**config.mk**
```make
export PLATFORM = asap7
export DESIGN_NAME = sound_arty_x
export DESIGN_NICKNAME = d
export VERILOG_FILES = /design/src/rtl/sound_arty_x.sv
export SDC_FILE = /design/constraint.sdc
export NUM_CORES = 1
export LEC_CHECK = 0
export ABC_AREA = 1
export BUFFER_PORTS_ARGS = -buffer_cell BUFx2_ASAP7_75t_R
export CORE_MARGIN = 1.5
export CORE_UTILIZATION = 53
export CORNER = BC
export DETAILED_ROUTE_END_ITERATION = 10
export HOLD_SLACK_MARGIN = 5.0
export PLACE_DENSITY_LB_ADDON = 0.08
export SLEW_MARGIN = 20
export SYNTH_ARGS = -nofsm -noshare
export SYNTH_HDL_FRONTEND = slang
export SYNTH_SLANG_ARGS = --single-unit
```
**constraint.sdc**
```tcl
# times in ps, capacitances in fF
create_clock -name CLK100MHZ -period 292 [get_ports CLK100MHZ]
set_input_delay 14.6 -clock CLK100MHZ [delete_from_list [all_inputs] [get_ports CLK100MHZ]]
set_output_delay 14.6 -clock CLK100MHZ [all_outputs]
set_load 1 [all_outputs]
```
**src/rtl/sound_arty_x.sv**
```systemverilog
// sound_arty_x -- Arty A7 tone player.
//
// Walks a fixed C4..C5 scale, one note every NOTE_CYCLES clocks. Each note
// is a triangle wave taken from a phase accumulator. The triangle is sent out
// as PWM_BITS-bit PWM on the mono audio pin.
//
// Ports
//   CLK100MHZ  in   100 MHz board clock; all logic runs on its rising edge
//   BTNC       in   synchronous active-low reset
//   SW[0]      in   audio enable (async): 1 = play, 0 = mute and pause
//   AUD_PWM    out  registered PWM audio, push-pull logic level
module sound_arty_x #(
  parameter int PWM_BITS    = 8,
  parameter int PHASE_BITS  = 24,
  parameter int NOTE_CYCLES = 25_000_000
) (
  input  logic       CLK100MHZ,
  input  logic       BTNC,
  input  logic [0:0] SW,
  output logic       AUD_PWM
);

  localparam int DUR_W = (NOTE_CYCLES > 1) ? $clog2(NOTE_CYCLES) : 1;
  localparam logic [DUR_W-1:0] DUR_LAST = DUR_W'(NOTE_CYCLES - 1);

  logic                  r_sync0;
  logic                  r_en;
  logic [PWM_BITS-1:0]   r_pwm_cnt;
  logic [PWM_BITS-1:0]   r_duty;
  logic [PHASE_BITS-1:0] r_phase;
  logic [2:0]            r_note;
  logic [DUR_W-1:0]      r_dur;

  logic [PHASE_BITS-1:0] w_inc;
  logic [PWM_BITS-1:0]   w_t;
  logic [PWM_BITS-1:0]   w_sample;
  logic                  w_note_end;
  logic                  w_frame_end;

  // Phase increments per note: INC = f * 2^24 / 100 MHz, rounded.
  always_comb begin
    w_inc = '0;
    case (r_note)
      3'd0: w_inc = PHASE_BITS'(44);  // C4
      3'd1: w_inc = PHASE_BITS'(49);  // D4
      3'd2: w_inc = PHASE_BITS'(55);  // E4
      3'd3: w_inc = PHASE_BITS'(59);  // F4
      3'd4: w_inc = PHASE_BITS'(66);  // G4
      3'd5: w_inc = PHASE_BITS'(74);  // A4
      3'd6: w_inc = PHASE_BITS'(83);  // B4
      3'd7: w_inc = PHASE_BITS'(88);  // C5
    endcase
  end

  // The MSB picks the rising or falling half of the triangle. The bits
  // below it give the position within that half.
  assign w_t         = r_phase[PHASE_BITS-2 -: PWM_BITS];
  assign w_sample    = r_phase[PHASE_BITS-1] ? ~w_t : w_t;
  assign w_note_end  = (r_dur == DUR_LAST);
  assign w_frame_end = &r_pwm_cnt;

  always_ff @(posedge CLK100MHZ) begin
    if (!BTNC) begin
      r_sync0   <= 1'b0;
      r_en      <= 1'b0;
      r_pwm_cnt <= '0;
      r_duty    <= '0;
      r_phase   <= '0;
      r_note    <= '0;
      r_dur     <= '0;
      AUD_PWM   <= 1'b0;
    end else begin
      // Two-flop synchronizer for the enable switch.
      r_sync0   <= SW[0];
      r_en      <= r_sync0;
      r_pwm_cnt <= r_pwm_cnt + PWM_BITS'(1);
      // Duty is latched only at the frame boundary, so each frame is clean.
      // It keeps tracking while muted; the output gate hides it.
      if (w_frame_end)
        r_duty <= w_sample;
      AUD_PWM <= r_en & (r_pwm_cnt < r_duty);
      // Muting freezes phase and note position, so unmute resumes mid-note.
      if (r_en) begin
        r_phase <= r_phase + w_inc;
        if (w_note_end) begin
          r_dur  <= '0;
          r_note <= r_note + 3'd1;
        end else begin
          r_dur <= r_dur + DUR_W'(1);
        end
      end
    end
  end

endmodule

```
## After elaboration in Yosys (flattened, before gate mapping)

Memory sizes are Yosys's and may differ from the RTL's. A register that Yosys moved wholly into a read port is not among the register bits.
Index checks and enable logic that the tools add are counted.
W data, S select, Z words.

| word-level totals | value |
|---|---|
| register bits | 71 |
| memory bits (read-only) | 56 |
| input port bits | 3 |
| logic and storage cells | 23 |
| memories | 1 |

Memory list:

| name | depth | bits a word | read ports | clocked after memory_dff | write ports | RTL line | source |
|---|---|---|---|---|---|---|---|
| (name not given) | 8 | 7 | 1 | 1 | 0 | 43 | `case (r_note)` |

| cells by class | value |
|---|---|
| add/subtract/negate cells | 4 |
| $lt $le $gt $ge | 1 |
| equal/unequal tests | 1 |
| muxes and demuxes | 4 |
| bitwise gates (word level) | 2 |
| reductions and logical operators | 2 |

Operators by type and width:

| kind | number |
|---|---|
| $add A25 B1 Y25 const B | 1 |
| $eq A25 B25 Y1 const B | 1 |
| $mux W25 | 1 |
| $add A24 B24 Y24 | 1 |
| $add A8 B1 Y8 const B | 1 |
| $lt A8 B8 Y1 | 1 |
| $mux W8 | 1 |
| $not A8 Y8 | 1 |
| $reduce_and A8 Y1 | 1 |
| $mux W3 | 2 |
| $add A3 B1 Y3 const B | 1 |
| $reduce_and A2 Y1 | 1 |
| $and A1 B1 Y1 | 1 |

## Logic depth before layout (Yosys ltp)

Gate-level depths: netlist of run 1.

| logic depth | value |
|---|---|
| depth in word-level cells | 4 |
| mapped depth | 11 |
| gate-level depth less buffers | 11 |

## Least setup slack after synthesis of run 1

OpenSTA, ideal clock, no wires.

| timing | value |
|---|---|
| kind | reg-to-reg |
| start point | register r_phase[5] |
| end point | register r_phase[18] |
| setup time | 15.2 ps |
| arrival | 192.9 ps |
| data required time | 276.8 ps |
| path slack | 83.9 ps |
| stages on the path, launching flop included | 8 |
| buffers on the path | 0 |
| clock period less this slack | 208.1 ps |
| cell sequence | DFFHQNx1 XOR2x1 NAND2x1 NOR2x1 NAND2x1 AOI21x1 NAND3x1 AND3x2 |

| on the way | value |
|---|---|
| word-level cells in the longest chain between the ends | 1 |

Ends and longest elaborated chain:

| item | RTL line | source |
|---|---|---|
| from (decl) | 30 | `logic [PHASE_BITS-1:0] r_phase;` |
| from (signal assigned) | 84 | `r_phase <= r_phase + w_inc;` |
| $add A24 B24 Y24 | 84 |  |

No other way between the ends.
A chain may end at the register's enable or synchronous reset.

## Worst setup path after layout of run 1

| timing | value |
|---|---|
| start point | register r_pwm_cnt[0] |
| end point | register r_pwm_cnt[7] |

| on the way | value |
|---|---|
| word-level cells in the longest chain between the ends | 1 |

Ends and longest elaborated chain:

| item | RTL line | source |
|---|---|---|
| from (decl) | 28 | `logic [PWM_BITS-1:0] r_pwm_cnt;` |
| from (signal assigned) | 76 | `r_pwm_cnt <= r_pwm_cnt + PWM_BITS'(1);` |
| $add A8 B1 Y8 | 76 |  |

No other way between the ends.

==> impl_metrics.ini, run 1 <==
[status]
run_status = finished clean

[job]
maxCapViolCount = 0

[critical_path]
crit_buf_inv = 1
reg2reg_slack_ps = 72
rr_endpoint = r_pwm_cnt[7]
required_ps = 329
crit_path_max_fanout = 9
cpPeakStageDelay_ps = 53
crit_cells = 9
worstRegToRegCells = 9
path_cells = NOR2x2 > AND3x1 > NAND2x1 > NOR2x1 > NAND2x1 > NOR2x2 > INVx4 > NAND2x2 > AOI21x1
crit_start = r_pwm_cnt[0]
cp.arrival_ps = 257
r2r_start = r_pwm_cnt[0]
cp-endpoint = r_pwm_cnt[7]
slowest_stage = DFFHQNx1
critical_path.top_delay_family = simple AND/OR/NAND/NOR gates
start_kind = flip-flop
cp-end-kind = flip-flop
critPathKind = flip-flop to flip-flop

[timing]
finalHoldViolations = 0
max_slew_margin_pct = 72.1
rsz0062_at_grt = no
whs_ps = 6.80
tightestPinTransition_ps = 89.2
setup_tns_ps = 0
slew_viol_final = 0
clock_skew_ps = 3.28
fmax_mhz = 4540
period_share_pct = 75.4
setup_viol = 0
layout_min_cycle_time_ps = 220

[cts]
cts.htree.levels = 3
cts.path.max_buffers = 2
cts_buffers = 9
cts-root-buf = BUFx4
cts.repair.resized = 0
postCtsSetupBuffers = 0
cts_hold_buffers = 4
clkLatencyLatePin_ps = 48
clkTransAtPathRegs_ps = 19
clkSinkCount = 78
cts_tree = built

[route]
viasPerCell = 6.51
drt_pass1_iterations = 4
wl_per_cell_um = 1.58
wl_m2_um = 422
dr_wl_m4_um = 44
drc = 0
wl_um = 960
dr_wl_m3_um = 472
vias = 3961
ant_nets = 0
first_iter_violations = 67

[finish]
layout_common_cells = DFFHQNx1 (78), NAND2x1 (70), NOR2x1 (64)
fill_cells = 661
nNetsFinal = 527
final_common_cell = DFFHQNx1
synthToLayoutAreaGrowth_pct = 5.52
drive_above_1_share_pct = 18.8
n_antenna_cell = 0

[yosys]
synth_ff_type = DFFHQNx1
synth_area_leaders = DFFHQNx1 (35%), NAND2x1 (9.5%), NOR2x1 (8.7%)
syn-mean-instance-area_sq_um = 0.126
syn_nets = 518
yosysSeqAreaShare_pct = 35.2
yosys_warnings = 1
async_reset_ff_share_pct = 0
yosysTopAreaCellShare_pct = 35.2
yosysTopAreaCell = DFFHQNx1
syn_inst = 514
syn_area_sq_um = 64.7
synth_cell_types = 36
yosys_register_bits = 78

[floorplan]
core_area_sq_um = 119
die_w_um = 14.0
row_count = 40
dieHeight_um = 14.0
die-area_sq_um = 197
initial_utilization_pct = 54.4
io_pins = 4

[place]
gp_congestion = 0.494
post-dp-hpwl_um = 711
io_buffers = 3

[power]
power_frac_seq_pct = 58.2
p_comb_share_pct = 6.8
power.switching_w = 0.000177
p_clk_share_pct = 34.9
swShare_pct = 25.1
vdd_drop_max_v = 0.00566
power_density_nw_per_um2 = 10300
leakagePower_nw = 40.0
p_int_w = 0.000528

[hold_path]
hold_class = input port to flip-flop

[global_routing]
grtUsageTotal_pct = 6.39
grt_overflow = 0
grt_pass1_vias = 3756
grt_max_degree = 26
grt_pass1_wl_um = 1670
==> logic make-up (layout without fill, tap and decap cells) <==
| kind of cell | Yosys count | count (layout) | share of synthesized area, % |
|---|---|---|---|
| AO/OA/AOI/OAI | 117 | 117 | 20.2 |
| adder cells (fa/ha/maj) | 2 | 2 | 0.518 |
| XOR/XNOR | 16 | 16 | 4.04 |
| AND/OR/NAND/NOR | 222 | 222 | 33.7 |
| buffers and inverters | 79 | 93 | 6.45 |
| flip-flops | 78 | 78 | 35.2 |
==> state kept, by name (all words and copies together), names as in the netlist <==
signal / cells
r_sync0: 1
r_dur: 25
AUD_PWM: 1
r_phase: 24
r_en: 1
w_inc: 7
r_duty: 8
r_note: 3
r_pwm_cnt: 8
==> layout make-up <==
class / count / area (sq um) / share of cell area, %
multi-input cells: 357 / 37.8 / 55.3
flip-flops and latches: 78 / 22.7 / 33.3
inverters: 68 / 3.21 / 4.70
well taps: 80 / 2.33 / 3.42
clock buffers: 13 / 1.30 / 1.90
repair buffers: 9 / 0.685 / 1.00
clock inverters: 3 / 0.219 / 0.320
==> power groups by stage <==
stage / Clock [W] / Combinational [W] / Sequential (W)
global route: 0.000265 / 0.0000508 / 0.000411
detailed placement: 0 / 0.0000472 / 0.000426
CTS: 0.000252 / 0.0000485 / 0.000411
global placement: 0 / 0.0000470 / 0.000426
finish: 0.000246 / 0.0000481 / 0.000411
floorplan: 0 / 0.0000453 / 0.000425
==> worst reg2reg max path, stage delays in order (launching register included) <==
cell and delay [ps]:
DFFHQNx1 53, NOR2x2 16, AND3x1 18, NAND2x1 16
NOR2x1 14, NAND2x1 20, NOR2x2 17, INVx4 15
NAND2x2 24, AOI21x1 18
==> cell usage after synthesis (2+ instances only) <==
library cell and number:
NAND3x2 2, OA22x2 2, XOR2x1 3, INVx4 4, OR2x2 3, NOR2x2 9
INVx1 60, INVx2 4, AND2x2 16, NAND3x1 8, XOR2x2 9, NOR2x1 64
XNOR2x2 4, BUFx2 8, NOR3x1 3, OAI22x1 10, DFFHQNx1 78, BUFx6f 2
AOI21x1 31, NAND2x1 70, OAI21x1 27, NAND2x2 8, OA21x2 11, AND3x1 28
AOI22x1 2, AO21x1 32, OR4x1 7
==> worst min-delay path by stage <==
stage | start | end | slack (ps) | cells after the start
after floorplan | SW | r_sync0 | 17 | 1
after CTS | BTNC | r_dur[10] | 6 | 3
final | BTNC | r_dur[10] | 7 | 3
after global routing | BTNC | r_dur[10] | 6 | 3
after global placement | SW | r_sync0 | 29 | 2
after detailed placement | SW | r_sync0 | 29 | 2
==> layer usage <==
metal | share of wire, % | vias up | track usage (%)
M1 | - | 1672 | -
M5 | 2.1 | 0 | 2.20
M6 | 0 | 0 | 0
M2 | 44 | 2162 | 15.2
M7 | 0 | - | 0
M3 | 49 | 111 | 12.4
M4 | 4.6 | 16 | 1.40
==> stage by stage <==
step	cell area [sq um]	total power [W]	util, %	instances	setup WS [ps]
2_1_floorplan	64.7	0.000470	-	514	83.9
3_3_place_gp	66.4	0.000473	55.8	588	76.8
3_5_place_dp	66.4	0.000473	55.8	588	74.7
4_1_cts	68.2	0.000711	57.4	608	75.8
5_1_grt	68.2	0.000726	57.4	608	63.2
6_report	68.2	0.000705	57.4	608	71.9
Note: power is estimated with default switching activity, not from simulation.
==> inputs of run 2 (changes only) <==
Clock period 292 ps to 200 ps, I/O delays scaled along.
==> run 2 against run 1 <==
The run now ends with negative setup slack unresolved. Die area stayed put. Clock skew is 0.46 ps higher. Non-clock buffer count increased by 93. Sequential cell count unchanged. Sequential share of layout area decreased by 3.8 points. Sequential power is 45% higher. Hold slack better by 3.4 ps. Wire length rose by 13%. Setup slack worse by 72 ps. Critical path type unchanged. Largest power group unchanged.
==> impl_metrics.ini, run 2 (same netlist as run 1, synthesis figures left out) <==
[cts]
clkLatencyLatePin_ps = 48
clkTransAtPathRegs_ps = 19
cts.path.max_buffers = 2
cts.htree.levels = 3
clkSinkCount = 78
cts_buffers = 9
cts_tree = built
cts-root-buf = BUFx4

[hold_path]
hold_class = input port to flip-flop
hold_depth = 5
hp-start = SW

[power]
power_density_nw_per_um2 = 14800
leakagePower_nw = 54.2
vdd_drop_max_v = 0.00763

[job]
maxCapViolCount = 0

[route]
wl_um = 1080
dr_wl_m4_um = 44
first_iter_violations = 58
ant_nets = 0
drt_pass1_iterations = 2
wl_per_cell_um = 1.54
dr_wl_m3_um = 570
vias = 4359
drc = 0
wl_m2_um = 450
viasPerCell = 6.22

[finish]
largest_register = r_dur
fin_area_sq_um = 77.5
nNetsFinal = 620
finish.utilization_pct = 65.1
layout_common_cells = BUFx3 (91), DFFHQNx1 (69), NAND2x1 (67)
synthToLayoutAreaGrowth_pct = 19.8
n_antenna_cell = 0
reg_top3 = r_dur (25), r_phase (24)
largest_reg_flops = 25
drive_above_1_share_pct = 33.2
final_common_cell = BUFx3
fin_cells = 701

[timing]
slew_viol_final = 0
setup_viol = 1
layout_min_cycle_time_ps = 200
whs_ps = 10.2
tightestPinTransition_ps = 66.4
finalHoldViolations = 0
clock_skew_ps = 3.74
rsz0062_at_grt = yes
timing.final.ws_setup_ps = -0.129
period_share_pct = 100
fmax_mhz = 5000
max_slew_margin_pct = 79.2

[place]
dpl_cell_area_sq_um = 72.8
io_buffers = 3
gp_congestion = 0.521
dp_cells = 658
pre_cts_ws_ps = -6.19
post-dp-hpwl_um = 819

[floorplan]
die_w_um = 14.0
dieHeight_um = 14.0
die-area_sq_um = 197
initial_utilization_pct = 54.4
row_count = 40
core_area_sq_um = 119
io_pins = 4

[global_routing]
grt_overflow = 0
grt_pass1_wl_um = 1850
grt_max_degree = 35
grtUsageTotal_pct = 7.08
grt_pass1_vias = 4311

[status]
run_status = finished with violations
failed_checks = negative setup slack

[critical_path]
cp-end-kind = flip-flop
r2r_start = w_inc[6]
crit_path_max_fanout = 4
critPathKind = flip-flop to flip-flop
cp.arrival_ps = 242
required_ps = 242
start_kind = flip-flop
worstRegToRegCells = 9
crit_start = w_inc[6]
-- run 2: cell types whose count changed in the layout (fill, tap and decap cells not counted), sizes merged --
cell	change
BUF	+93
-- run 2: routing by layer --
metal / share of wire [%] / up-vias / GRT usage (%)
M7: 0 / - / 0
M6: 0 / 0 / 0
M5: 1.5 / 0 / 1.79
M4: 4.1 / 16 / 1.46
M3: 53 / 90 / 15.1
M2: 42 / 2396 / 15.9
M1: - / 1857 / -
-- run 2: repair_timing --
item                                    in CTS  in global routing
setup buffers                                3                 20
pin swaps                                    2                 24
gates resized for setup                      1                  7
hold buffers                                 4                  0
hold endpoints to repair                    20                  0
endpoints found under the setup margin       7                 22
-- run 2: final cells by class --
type,instances,area [sq um]
flip-flops and latches,78,22.9
inverters,68,3.24
repair buffers,102,9.05
well taps,80,2.33
clock inverters,3,0.248
clock buffers,13,1.82
multi-input cells,357,37.9
fillers,639,41.5
-- run 2: worst paths after layout --
check / to / slack, ps
worst max-delay path: r_phase[17] / -0.1
worst min-delay path: r_sync0 / 10
worst max register to register: r_phase[17] / -0.1
worst min register to register: r_en / 32
-- run 2: where the power goes --
part | switching (W) | internal (W)
clock network | 0.000224 | 0.000241
logic | 0.0000482 | 0.0000396
registers | 0.00000555 | 0.000591
total | 0.000277 | 0.000871
-- run 2: through the flow --
step                      TNS [ps]  total power, W
final                       -0.129         0.00115
after global routing         -21.1         0.00117
after CTS                   -0.320         0.00115
after detailed placement     -37.3        0.000702
after global placement       -14.0        0.000701
after floorplan              -17.6        0.000687
-- run 2: critical path: stages (launching register included) --
cell      delay, ps
DFFHQNx2         51
XOR2x1           23
NAND2x1          16
NOR2x1           10
NAND2x1          13
BUFx3            15
AOI21x1          15
NAND2x1          18
AND2x2           16
OA21x2           15
==> inputs of run 3 (changes only) <==
Settings changed: CORE_UTILIZATION 53 to 58, CTS_BUF_LIST set to BUFx4_ASAP7_75t_R BUFx8_ASAP7_75t_R, PLACE_DENSITY set to 0.87, PLACE_DENSITY_LB_ADDON 0.08 to unset.
==> run 3 against run 2 <==
The flow still finishes with violations (negative setup slack). Hold slack worse by 0.78 ps. Cell count is 3.6% lower. Register-to-register slack hardly changed. Sequential power hardly changed. Via count is 0.76% lower. Die area is 6.8% lower. Wire length is 3.9% lower.
==> impl_metrics.ini, run 3 (same netlist as run 1, synthesis figures left out) <==
[critical_path]
crit_path_max_fanout = 5
reg2reg_slack_ps = -0.5
cp-end-kind = flip-flop
r2r_start = r_phase[4]
rr_endpoint = r_phase[12]
start_kind = flip-flop
critPathKind = flip-flop to flip-flop
cp.arrival_ps = 238
required_ps = 237
worstRegToRegCells = 10

[timing]
setup_tns_ps = -0.587
rsz0062_at_grt = yes
fmax_mhz = 4990
whs_ps = 9.37
period_share_pct = 100
max_slew_margin_pct = 69.1
slew_viol_final = 0
layout_min_cycle_time_ps = 200
timing.final.ws_setup_ps = -0.453
setup_viol = 2
tightestPinTransition_ps = 98.9
clock_skew_ps = 3.61
finalHoldViolations = 0

[floorplan]
core_area_sq_um = 108
io_pins = 4
initial_utilization_pct = 59.9
die-area_sq_um = 184
row_count = 38
dieHeight_um = 13.6
die_w_um = 13.6

[finish]
nNetsFinal = 599
largest_reg_flops = 25
reg_top3 = r_dur (25), r_phase (24)
fin_area_sq_um = 75.2
layout_common_cells = DFFHQNx1 (71), BUFx3 (68), NAND2x1 (66)
final_common_cell = DFFHQNx1
finish.utilization_pct = 69.6
drive_above_1_share_pct = 30.5
synthToLayoutAreaGrowth_pct = 16.2
n_antenna_cell = 0
largest_register = r_dur

[cts]
cts.path.max_buffers = 2
clkTransAtPathRegs_ps = 19
cts.htree.levels = 3
cts-root-buf = BUFx4
clkLatencyLatePin_ps = 48
cts_buffers = 9
clkSinkCount = 78
cts_tree = built

[route]
drc = 0
first_iter_violations = 58
vias = 4326
drt_pass1_iterations = 2
wl_um = 1040
viasPerCell = 6.40
ant_nets = 0
wl_per_cell_um = 1.54

[global_routing]
grt_overflow = 0
grtUsageTotal_pct = 7.25
grt_pass1_vias = 4307
grt_max_degree = 35
grt_pass1_wl_um = 1800

[power]
power_w = 0.00106
leakagePower_nw = 50.8
power_density_nw_per_um2 = 14100
vdd_drop_max_v = 0.00628

[hold_path]
hold_class = input port to flip-flop
min_to = r_sync0
hold_depth = 5
hp-start = SW

[status]
failed_checks = negative setup slack
run_status = finished with violations

[job]
maxCapViolCount = 0

[place]
io_buffers = 3
dpl_cell_area_sq_um = 71.3
gp_congestion = 0.536
post-dp-hpwl_um = 788
run 3: repair_timing:
action / CTS / global route
pin swaps: 3 / 16
endpoints found under the hold margin: 8 / 0
gates resized for setup: 2 / 4
setup buffers: 3 / 14
hold buffers: 5 / 0
setup endpoints to repair: 13 / 23
cloned: 0 / 0
run 3: worst max path at each step:
| stage | cells past startpoint | to | start | slack [ps] |
|---|---|---|---|---|
| global placement | 8 | r_phase[13] | r_phase[6] | -3 |
| CTS | 9 | r_phase[13] | r_phase[6] | 0.03 |
| global route | 10 | r_phase[12] | r_phase[4] | -6 |
| detailed placement | 7 | r_phase[18] | r_phase[6] | -8 |
| floorplan | 7 | r_phase[18] | r_phase[5] | -5 |
| finish | 10 | r_phase[12] | r_phase[4] | -0.5 |
run 3: cell type report:
| type | count | area (sq um) |
|---|---|---|
| multi-input combinational | 357 | 38.0 |
| fill | 487 | 32.9 |
| sequential | 78 | 22.8 |
| timing repair buffer | 81 | 7.26 |
| inverter | 68 | 3.22 |
| tap | 76 | 2.22 |
| clock buffer | 11 | 1.20 |
| clock inverter | 5 | 0.423 |
run 3: per-stage QoR:
stage	setup slack, ps	cells
after global placement	-3.18	638
after detailed placement	-8.42	638
after CTS	0.0285	662
final	-0.453	676
after floorplan	-5.37	514
after global routing	-6.33	676
run 3: critical path: stages, from the launching register on:
cell	delay (ps)
DFFHQNx2	54
XOR2x2	31
NAND2x1	9
NOR2x1	10
NAND2x1	10
AOI21x1	16
BUFx6f	19
NAND2x2	13
NOR2x2	11
INVx2	6
AOI21x1	8
run 3: power by group:
part	switching [W]	internal [W]
Combinational	0.0000474	0.0000393
Sequential	0.00000586	0.000591
Clock	0.000218	0.000157
run 3: routing by layer:
layer  routed length (um)  GRT usage, %
M2                    389          15.0
M4                     67          1.57
M5                     11          1.62
M6                      0             0
M3                    572          16.6
M7                      0             0
